**config.mk**
```make
export PLATFORM = ihp-sg13g2
export DESIGN_NAME = seq_booth_mul
export DESIGN_NICKNAME = d
export VERILOG_FILES = /design/src/rtl/seq_booth_mul_pkg.sv /design/src/rtl/booth_digit_gen.sv /design/src/rtl/seq_booth_mul.sv
export SDC_FILE = /design/constraint.sdc
export NUM_CORES = 1
export LEC_CHECK = 0
export BUFFER_PORTS_ARGS = -buffer_cell sg13g2_buf_4
export CAP_MARGIN = 40
export CORE_MARGIN = 24
export CORE_UTILIZATION = 60
export CTS_CLUSTER_DIAMETER = 40
export DETAILED_ROUTE_END_ITERATION = 16
export PLACE_DENSITY_LB_ADDON = 0.08
export SLEW_MARGIN = 20
export SYNTH_ARGS = -nofsm -noshare
export SYNTH_HDL_FRONTEND = slang
export SYNTH_SLANG_ARGS = --single-unit
```
**constraint.sdc**
```tcl
create_clock -name clk -period 2.7 [get_ports clk]
set_clock_uncertainty 0.2 [all_clocks]
set_input_delay 0.405 -clock clk [delete_from_list [all_inputs] [get_ports clk]]
set_output_delay 0.405 -clock clk [all_outputs]
set_load 0.1 [all_outputs]
```
**src/rtl/seq_booth_mul_pkg.sv**
```systemverilog
// Shared definitions for the sequential radix-4 Booth multiplier:
// FSM encoding, Booth window codes and digit-count helper.
package seq_booth_mul_pkg;

  typedef enum logic [1:0] {
    IDLE = 2'd0,
    RUN  = 2'd1,
    DONE = 2'd2
  } state_t;

  // Window {b[2i+1], b[2i], b[2i-1]} codes
  localparam logic [2:0] WIN_ZERO_LO = 3'b000;
  localparam logic [2:0] WIN_P1_A    = 3'b001;
  localparam logic [2:0] WIN_P1_B    = 3'b010;
  localparam logic [2:0] WIN_P2      = 3'b011;
  localparam logic [2:0] WIN_M2      = 3'b100;
  localparam logic [2:0] WIN_M1_A    = 3'b101;
  localparam logic [2:0] WIN_M1_B    = 3'b110;
  localparam logic [2:0] WIN_ZERO_HI = 3'b111;

  // Radix-4 digits needed for an unsigned operand (two zero MSBs appended)
  function automatic int booth_digits(input int width);
    return width / 2 + 1;
  endfunction

endpackage

```
**src/rtl/booth_digit_gen.sv**
```systemverilog
// Radix-4 Booth window decode: |digit|*a as a WIDTH+1-bit magnitude plus sign.
module booth_digit_gen
  import seq_booth_mul_pkg::*;
#(
  parameter int WIDTH = 8
) (
  input  logic [2:0]       win,
  input  logic [WIDTH-1:0] a,
  output logic [WIDTH:0]   mag,
  output logic             neg
);

  always_comb begin
    mag = '0;
    neg = 1'b0;
    case (win)
      WIN_P1_A, WIN_P1_B: mag = {1'b0, a};
      WIN_P2:             mag = {a, 1'b0};
      WIN_M2: begin
        mag = {a, 1'b0};
        neg = 1'b1;
      end
      WIN_M1_A, WIN_M1_B: begin
        mag = {1'b0, a};
        neg = 1'b1;
      end
      WIN_ZERO_LO, WIN_ZERO_HI: ;
      default: ;
    endcase
  end

endmodule

```
**src/rtl/seq_booth_mul.sv**
```systemverilog
// Sequential unsigned multiplier, one radix-4 Booth digit per RUN cycle,
// valid/ready handshake on both sides with synchronous abort.
module seq_booth_mul
  import seq_booth_mul_pkg::*;
#(
  parameter int WIDTH = 8
) (
  input  logic               clk,
  input  logic               rst_n,
  input  logic               in_valid,
  output logic               in_ready,
  input  logic [WIDTH-1:0]   a,
  input  logic [WIDTH-1:0]   b,
  input  logic               abort,
  output logic               out_valid,
  input  logic               out_ready,
  output logic [2*WIDTH-1:0] prod,
  output logic               busy
);

  localparam int N  = booth_digits(WIDTH);
  localparam int CW = $clog2(N + 1);
  localparam int AW = 2 * WIDTH + 2;

  state_t           state, state_nx;
  logic [CW-1:0]    cnt;
  logic [WIDTH-1:0] a_q;
  logic [WIDTH+1:0] b_win;
  logic             b_prev;
  logic [AW-1:0]    acc;
  logic [AW-1:0]    pp_q;
  logic             cin_q;
  logic [WIDTH:0]   mag;
  logic             neg;
  logic [AW-1:0]    pp_sh;
  logic             last;
  logic             unused_hi;

  booth_digit_gen #(.WIDTH(WIDTH)) u_digit (
    .win ({b_win[1:0], b_prev}),
    .a   (a_q),
    .mag (mag),
    .neg (neg)
  );

  assign pp_sh = AW'(mag) << {cnt, 1'b0};
  // Decode is registered; the add trails it by one cycle, hence N+1 RUN cycles.
  assign last  = (cnt == CW'(N));

  always_comb begin
    state_nx = state;
    case (state)
      IDLE: if (in_valid) state_nx = RUN;
      RUN: begin
        if (abort)     state_nx = IDLE;
        else if (last) state_nx = DONE;
      end
      DONE: if (abort || out_ready) state_nx = IDLE;
      default: state_nx = IDLE;
    endcase
  end

  always_ff @(posedge clk or negedge rst_n) begin
    if (!rst_n) begin
      state  <= IDLE;
      cnt    <= '0;
      a_q    <= '0;
      b_win  <= '0;
      b_prev <= 1'b0;
      acc    <= '0;
      pp_q   <= '0;
      cin_q  <= 1'b0;
    end else begin
      state <= state_nx;
      case (state)
        IDLE: if (in_valid) begin
          a_q    <= a;
          b_win  <= {2'b00, b};
          b_prev <= 1'b0;
          cnt    <= '0;
          acc    <= '0;
          pp_q   <= '0;
          cin_q  <= 1'b0;
        end
        RUN: if (abort) begin
          cnt   <= '0;
          acc   <= '0;
          pp_q  <= '0;
          cin_q <= 1'b0;
        end else begin
          // Negative digits: one's complement here, +1 via carry-in at the add
          acc    <= acc + pp_q + AW'(cin_q);
          pp_q   <= neg ? ~pp_sh : pp_sh;
          cin_q  <= neg;
          b_prev <= b_win[1];
          b_win  <= b_win >> 2;
          cnt    <= cnt + CW'(1);
        end
        DONE: if (abort) begin
          cnt <= '0;
          acc <= '0;
        end
        default: ;
      endcase
    end
  end

  assign in_ready  = (state == IDLE);
  assign out_valid = (state == DONE);
  assign busy      = (state != IDLE);
  assign prod      = acc[2*WIDTH-1:0];
  assign unused_hi = ^acc[AW-1:2*WIDTH];

endmodule

```
Yosys cells after proc, flatten, opt, wreduce, memory -nomap -nowiden
Cells that the tools add are included.
- add/subtract/negate cells: 3
- multiply operators: 0
- divide/modulo/power cells: 0
- $lt $le $gt $ge: 0
- equal/unequal tests: 14
- shift operators: 1
- mux-type cells: 26
- bitwise logic cells: 1
- reduce and logical (&&, ||, !) cells: 13
- operators by type and width (operator ; count):
    two-way mux 18 bit ; 5
    case mux 18 bit (3 select lines) ; 1
    case mux 18 bit (2 select lines) ; 1
    two-way mux 10 bit ; 2
    case mux 10 bit (2 select lines) ; 1
    adder 18 x 1 -> 18 bit ; 1
    adder 18 bit ; 1
    inverter 18 bit ; 1
    case mux 9 bit (2 select lines) ; 1
    << shifter 9 x 4 -> 18 bit ; 1
    == test 3 bit (second input constant) ; 4
    two-way mux 3 bit ; 3
    case mux 3 bit (3 select lines) ; 1
    AND reduction 3 bit ; 3
    two-way mux 2 bit ; 4
    == test 3 x 2 -> 1 bit (second input constant) ; 2
    inequality test 2 bit (second input constant) ; 3
    case mux 2 bit (3 select lines) ; 1
    two-way mux 1 bit ; 4
    case mux 1 bit (2 select lines) ; 2
    AND reduction 2 bit ; 2
    nonzero test 2 bit ; 2
    OR reduction 4 bit ; 1
    adder 3 x 1 -> 3 bit (second input constant) ; 1
    10 further kinds ; 10
- register bits after elaboration: 61
- latch bits: 0
- memory bits (writable): 0
- bits in read-only memories: 0
- input bits: 21
- logic and storage cells: 66
- memories kept: 0

Depth between registers and ports, before layout
Gate-level depths: netlist of run 1.
- word-level depth: 8
- gate-level depth with buffers: 13

Modules after synthesis
Synthesis of run 1 repeated with hierarchy kept, for this count alone.
- cells, all modules: 467
- area, all modules: 6929.7 µm²
- by module, submodules not included (module ; instances ; cells each ; area each (µm²)):
    seq_booth_mul ; 1 ; 433 ; 6554.4
    booth_digit_gen ; 1 ; 34 ; 375.3

Worst setup path after synthesis of run 1
Ideal clock, no wire load.
- path kind: register to register
- from: reg acc[4]
- to: reg acc[15]
- setup time: 0.124 ns
- data arrival time: 1.973 ns
- required time: 2.376 ns
- path slack: 0.403 ns
- stages on the path, launching flop included: 14
- period minus slack after synthesis: 2.297 ns
- cells stage by stage: dfrbpq_1 > buf_8 > nor3_2 > o21ai_1 > a21oi_2 > nor4_1 > a221oi_1 > buf_4 > a21o_1 > a221oi_1 > nor4_1 > or4_2 > a21o_2 > nand4_1
- cells in the longest elaborated chain, start to end: 4
- ends and longest elaborated chain (item ; line ; RTL):
    start, declared ; seq_booth_mul.sv:30 ; logic [AW-1:0] acc;
    start signal, assigned ; seq_booth_mul.sv:92 ; acc <= acc + pp_q + AW'(cin_q);
    adder 18 bit ; seq_booth_mul.sv:92 ;
    adder 18 x 1 -> 18 bit ; seq_booth_mul.sv:92 ;
    two-way mux 18 bit ; seq_booth_mul.sv:85 ; RUN: if (abort) begin
    case mux 18 bit (3 select lines) ; seq_booth_mul.sv:75 ; case (state)
Every way passes these cells.
A chain may end at the register's enable or synchronous reset.

Worst setup path after layout of run 1
- from: reg acc[0]
- to: reg acc[15]
The elaborated chain is that of the path after synthesis.

==> results.json, run 1 <==
{
  "detail-route-antenna-nets": 0,
  "wire_per_inst_um": 22.9,
  "syn_nets": 455,
  "peakVddDrop_v": 0.00255,
  "placed_cell_area_mm2": 0.00694,
  "ioPinCount": 40,
  "dp_hpwl_um": 8800,
  "yosys.area_share.simple_pct": 18.8,
  "yosys_warnings": 1,
  "grt_pass1_wl_um": 18600,
  "worstPathMaxFanout": 5,
  "cp_data_required_time_ps": 2610,
  "worstPathCellList": "nor2_2, nor2_2, a221oi_1, o21ai_1, a221oi_1, a21o_1, a221oi_1, nor4_1, or4_2, nand4_1, nand4_1",
  "cts_buffer_depth": 2,
  "synth_cell_types": 35,
  "crit_path_end_kind": "register",
  "drt_wl_total_um": 11200,
  "power_density_mw_per_mm2": 382,
  "synthXorXnorAreaFrac_pct": 6.71,
  "status": "finished clean",
  "min_period_ps": 2230,
  "syn-instance-count": 434,
  "path_clk_slew_ps": 50,
  "drv_fanout": 0,
  "antenna_found_initial": 0,
  "core-area_mm2": 0.0102,
  "cp.arrival_ps": 2140,
  "report.final.hold_viol_count": 0,
  "first_pass_iters": 4,
  "crit_type": "register to register",
  "avgSynthCellArea_um2": 14.9,
  "synth_comb_area_leader": "compound AO/OA/AOI/OAI gates",
  "final_area_mm2": 0.00708,
  "hold_path_class": "register to register",
  "maxCapViolations": 0,
  "clock_sinks": 55,
  "final_nets": 509,
  "synth_flop_cell": "dfrbpq_1",
  "worst_pin_slew_ps": 530,
  "cts_setup_buffers": 0,
  "startpoint_type": "register",
  "grt_usage_pct": 6.76,
  "die_w_um": 152,
  "cpMostUsedCell": "a221oi_1",
  "maxSlewHeadroom_pct": 78.9,
  "die_y_um": 152,
  "post_drt_via_cell_ratio": 6.29,
  "slowest_stage": "a221oi_1",
  "insertion_delay_ps": 230,
  "critPathMaxStageDelay_ps": 360,
  "cts_hold_buf": 0,
  "synthMuxAreaShare_pct": 3.64,
  "fp-row-count": 26,
  "fmax_ghz": 0.449,
  "rsz0062_at_grt": "false",
  "cts_tree": "done",
  "grt_overflow": 0,
  "multiInputGateArea_mm2": 0.00324,
  "syn_area_mm2": 0.00649,
  "area_growth_pct": 9.12,
  "vias": 3061,
  "n_antenna_cell": 0,
  "cts-root-buf": "buf_4",
  "wl_metal2_um": 5850,
  "cts_inserted_buffers": 9,
  "fin_crit_sh_pct": 82.5,
  "die-area_mm2": 0.0231,
  "initial_core_util_pct": 63.7,
  "grt_pass1_vias": 3058,
  "num-fill-cells": 505,
  "ys_ff_latch": 55,
  "final_max_slew_viol_count": 0,
  "final.setup.tns_ps": 0,
  "drive_gt1_share_pct": 13.3,
  "place_congestion": 0.484,
  "wl_metal3_um": 4910,
  "ctsHtreeMaxLevel": 3,
  "ys_seq_area_share_pct": 41.5,
  "regArea_mm2": 0.00269,
  "first_iter_violations": 246,
  "tap_cells": 0,
  "wl_metal4_um": 403,
  "cts-resized-gates": 0,
  "io_buffers": 39,
  "drc": 0,
  "setup_viol": 0,
  "p_leak_uw": 0.234,
  "grt_start_max_net_pins": 9,
  "synth_compound_area_share_pct": 20.8
}
==> final timing paths <==
check	slack, ps	cells past startpoint	to	start
setup / recovery	470	11	acc[15]	acc[0]
hold / removal	110	2	b_win[5]	b_win[5]
setup reg to reg	470	11	acc[15]	acc[0]
hold reg to reg	110	2	b_win[5]	b_win[5]
max in group asynchronous	1430	4	acc[6]	rst_n
min in group asynchronous	170	1	b_win[5]	rst_n
==> worst max-delay path, delay by kind of cell, from the launching register on <==
kind | cells | cell delay [ps]
flip-flops | 1 | 230
AO/OA/AOI/OAI | 5 | 1000
AND/OR/NAND/NOR | 6 | 670
==> stage by stage <==
step | cells | util, % | hold WS [ps] | setup slack [ps] | power (uW)
after global routing | 487 | 69.5 | 79.8 | 291 | 2870
after global placement | 477 | 68.1 | 95.3 | 598 | 2400
after CTS | 487 | 69.5 | 92.8 | 477 | 2720
final | 487 | 69.5 | 109 | 474 | 2700
after detailed placement | 477 | 68.1 | 96.5 | 518 | 2420
after floorplan | 434 | - | 79.4 | 403 | 2240
==> layout make-up <==
| class | count | area share [%] |
|---|---|---|
| Timing Repair Buffer | 73 | 11.6 |
| Multi-Input combinational cell | 315 | 45.8 |
| Inverter | 34 | 2.64 |
| Sequential cell | 55 | 38.1 |
| Clock inverter | 1 | 0.0769 |
| Clock buffer | 9 | 1.85 |
==> flip-flops by register name (all words and copies together), names as in the netlist <==
register	cells
acc	16
pp_q	16
a_q	8
b_win	8
cnt	3
state	2
b_prev	1
cin_q	1
==> Yosys cell counts (13+ instances only) <==
library cell / instances / share of area [%]
nand2_1: 42 / 4.7
and2_1: 14 / 2.0
dfrbpq_1: 55 / 42
inv_1: 33 / 2.8
nor2_1: 34 / 3.8
xor2_1: 19 / 4.3
o21ai_1: 47 / 6.6
mux2_1: 13 / 3.6
a21o_1: 17 / 3.3
a21oi_1: 28 / 3.9
buf_1: 20 / 2.2
a22oi_1: 30 / 5.0
==> cell usage in the layout (no fill, tap or decap), drive strengths merged, types with 4 or more instances in the layout <==
| cell | count |
|---|---|
| a21o | 19 |
| a21oi | 31 |
| a221oi | 4 |
| a22oi | 30 |
| and2 | 14 |
| buf | 82 |
| dfrbpq | 55 |
| inv | 35 |
| mux2 | 13 |
| nand2 | 42 |
| nand2b | 4 |
| nand3 | 9 |
| nor2 | 37 |
| nor2b | 7 |
| nor3 | 7 |
| nor4 | 4 |
| o21ai | 47 |
| or2 | 5 |
| or3 | 4 |
| xnor2 | 11 |
| xor2 | 19 |
==> power breakdown <==
part | switching [uW] | internal, uW
Sequential | 134 | 1340
Clock | 172 | 124
Combinational | 555 | 372
Total | 861 | 1840
==> cell families after synthesis <==
group,after synthesis
flip-flops,55
XOR/XNOR,30
buffers and inverters,64
AO/OA/AOI/OAI,131
multiplexers,13
AND/OR/NAND/NOR,141
==> layer usage <==
| metal | track usage (%) | vias up | share of wire [%] |
|---|---|---|---|
| Metal1 | - | 1634 | - |
| Metal2 | 17.0 | 1349 | 52 |
| Metal3 | 10.7 | 78 | 44 |
| Metal4 | 0 | 0 | 3.6 |
| Metal5 | 0 | - | 0 |
Note: power is estimated with default switching activity, not from simulation.
==> run 2: changes to the inputs <==
ABC_AREA = 1   (was default)
CORE_UTILIZATION = 59   (was 60)
clock period = 2.1 ns   (was 2.7 ns; I/O delays follow)
==> run 2 against run 1 <==
Compared with the run above: wire length decreased by 4.1%; flip-flop and latch count unchanged; via count decreased by 1.1%; clock power grew 38%; critical endpoint unchanged; largest power group unchanged; highest routed layer unchanged.
==> results.json, run 2 <==
{
  "report.final.hold_viol_count": 0,
  "core-area_mm2": 0.00995,
  "grt_start_max_net_pins": 9,
  "dp_hpwl_um": 8450,
  "grt_overflow": 0,
  "initial_core_util_pct": 60.9,
  "layout_commonest_cell": "nand2_1",
  "insertion_delay_ps": 230,
  "die_w_um": 149,
  "top_regs": "acc (16), pp_q (16)",
  "yosysMostFrequentCell": "nand2_1",
  "power_density_mw_per_mm2": 657,
  "cts-root-buf": "buf_4",
  "yosysTopAreaCellShare_pct": 44.5,
  "cts_inserted_buffers": 9,
  "ctsHtreeMaxLevel": 3,
  "status": "finished clean",
  "cp_data_required_time_ps": 2020,
  "cpMostUsedCell": "nand2_2",
  "ys_ff_latch": 55,
  "first_iter_violations": 181,
  "fin_crit_sh_pct": 94.2,
  "most-common-layout-cells": "nand2_1 (89), o21ai_1 (78), inv_1 (70), dfrbpq_1 (51), buf_4 (48)",
  "synth_top_cell_by_area": "dfrbpq_1",
  "drt_wl_total_um": 10700,
  "fp-row-count": 26,
  "holdWs_ps": 38.6,
  "die_y_um": 149,
  "final_area_mm2": 0.00697,
  "grt_usage_pct": 6.76,
  "wl_metal2_um": 5710,
  "die-area_mm2": 0.0223,
  "detail-route-antenna-nets": 0,
  "n_antenna_cell": 0,
  "synthTopCellsByCount": "nand2_1 (91), o21ai_1 (78), inv_1 (70), dfrbpq_1 (55), nor2_1 (32)",
  "drc": 0,
  "vias": 3027,
  "worstPathCellList": "nor2_2, o21ai_1, nand2_2, nand2_2, nand2_2, nand2_2, nand2_2, nand2_2, nand2_2, nand2_2, nand2_2, nand2_2, nand3_1, nand2_2, nand2_2, nand2b_2, nand3_1, nand2b_2, nand3_1, nand2_1, nand2_2, nand3_1, nand2_1",
  "synth_cell_types": 23,
  "drive_gt1_share_pct": 14.7,
  "antenna_found_initial": 0,
  "maxSlewHeadroom_pct": 87.2,
  "ioPinCount": 40,
  "avgSynthCellArea_um2": 13.3,
  "syn-instance-count": 457,
  "hold_path_class": "primary input to register",
  "wl_metal4_um": 458,
  "wl_metal3_um": 4530,
  "yosys_warnings": 1,
  "placed_cell_area_mm2": 0.00672,
  "p_total_uw": 4580,
  "path_clk_slew_ps": 50,
  "stdcell_count": 532,
  "syn_area_mm2": 0.00606,
  "fmax_ghz": 0.505,
  "first_pass_iters": 4,
  "dp_cells": 508,
  "drv_fanout": 0,
  "setup_viol": 0,
  "peakVddDrop_v": 0.00513,
  "clock_sinks": 55,
  "crit_path_end_kind": "register",
  "grt_pass1_wl_um": 17300,
  "synth_flop_cell": "dfrbpq_1",
  "post_drt_via_cell_ratio": 5.69,
  "final.setup.tns_ps": 0,
  "crit_type": "register to register",
  "final_max_slew_viol_count": 0,
  "syn_nets": 478,
  "critPathMaxStageDelay_ps": 210,
  "worst_pin_slew_ps": 321,
  "maxCapViolations": 0,
  "startpoint_type": "register",
  "p_leak_uw": 0.230,
  "cts_hold_buf": 0,
  "io_buffers": 39,
  "cp.arrival_ps": 1900,
  "tap_cells": 0,
  "worstPathMaxFanout": 4,
  "area_growth_pct": 15.0,
  "grt_pass1_vias": 2908,
  "final_nets": 549,
  "slowest_stage": "dfrbpq_2",
  "cts_buffer_depth": 2,
  "cts_tree": "done",
  "wire_per_inst_um": 20.1,
  "place_congestion": 0.462,
  "ys_seq_area_share_pct": 44.5,
  "min_period_ps": 1980,
  "synthTopCellsByArea": "dfrbpq_1 (44%), o21ai_1 (12%), nand2_1 (11%)"
}
[run 2: what timing repair did]
action	CTS	global route
endpoints found under the setup margin	0	3
setup buffers	0	9
resized for setup	0	5
[run 2: per-layer routing]
layer | GRT usage (%) | share of wire (%)
Metal2 | 17.4 | 53
Metal3 | 10.2 | 42
Metal4 | 0.396 | 4.3
Metal5 | 0 | 0
[run 2: kinds of logic after synthesis]
| logic type | count (synthesis) | synth area share, % |
|---|---|---|
| AOI/OAI and AO/OA | 118 | 18.1 |
| xor gates and xnor gates | 7 | 1.68 |
| buffers and inverters | 86 | 8.38 |
| DFF | 55 | 44.5 |
| muxes | 10 | 2.99 |
| and+or+nand+nor | 181 | 24.4 |
[run 2: critical path: cells and delay by family (launching register included)]
kind / cells / cell delay (ps)
AOI/OAI and AO/OA: 1 / 140
DFF: 1 / 210
and+or+nand+nor: 22 / 1320
[run 2: layout make-up]
type | count | area, um2
timing repair buffer | 75 | 827
inverter | 71 | 394
sequential | 55 | 2700
clock buffer | 14 | 167
multi-input combinational | 316 | 2870
clock inverter | 1 | 5.44
fill | 482 | 2980
[run 2: per-stage QoR]
| step | utilization, % | setup WS (ps) |
|---|---|---|
| after global placement | 67.5 | 237 |
| after global routing | 70.0 | -24.7 |
| after CTS | 69.2 | 94.3 |
| after floorplan | - | 52.8 |
| after detailed placement | 67.5 | 140 |
| final | 70.0 | 122 |
[run 2: worst paths after layout]
check / startpoint / endpoint / slack, ps / cells after the start
setup / recovery: acc[0] / acc[15] / 120 / 23
hold / removal: a[0] / a_q[0] / 40 / 3
setup reg to reg: acc[0] / acc[15] / 120 / 23
hold reg to reg: b_win[5] / b_win[5] / 100 / 2
max in group asynchronous: rst_n / acc[3] / 1100 / 3
min in group asynchronous: rst_n / pp_q[14] / 110 / 1
[run 2: where the power goes]
part / switching [uW] / internal (uW)
combinational: 1360 / 670
sequential: 183 / 1960
clock: 222 / 186
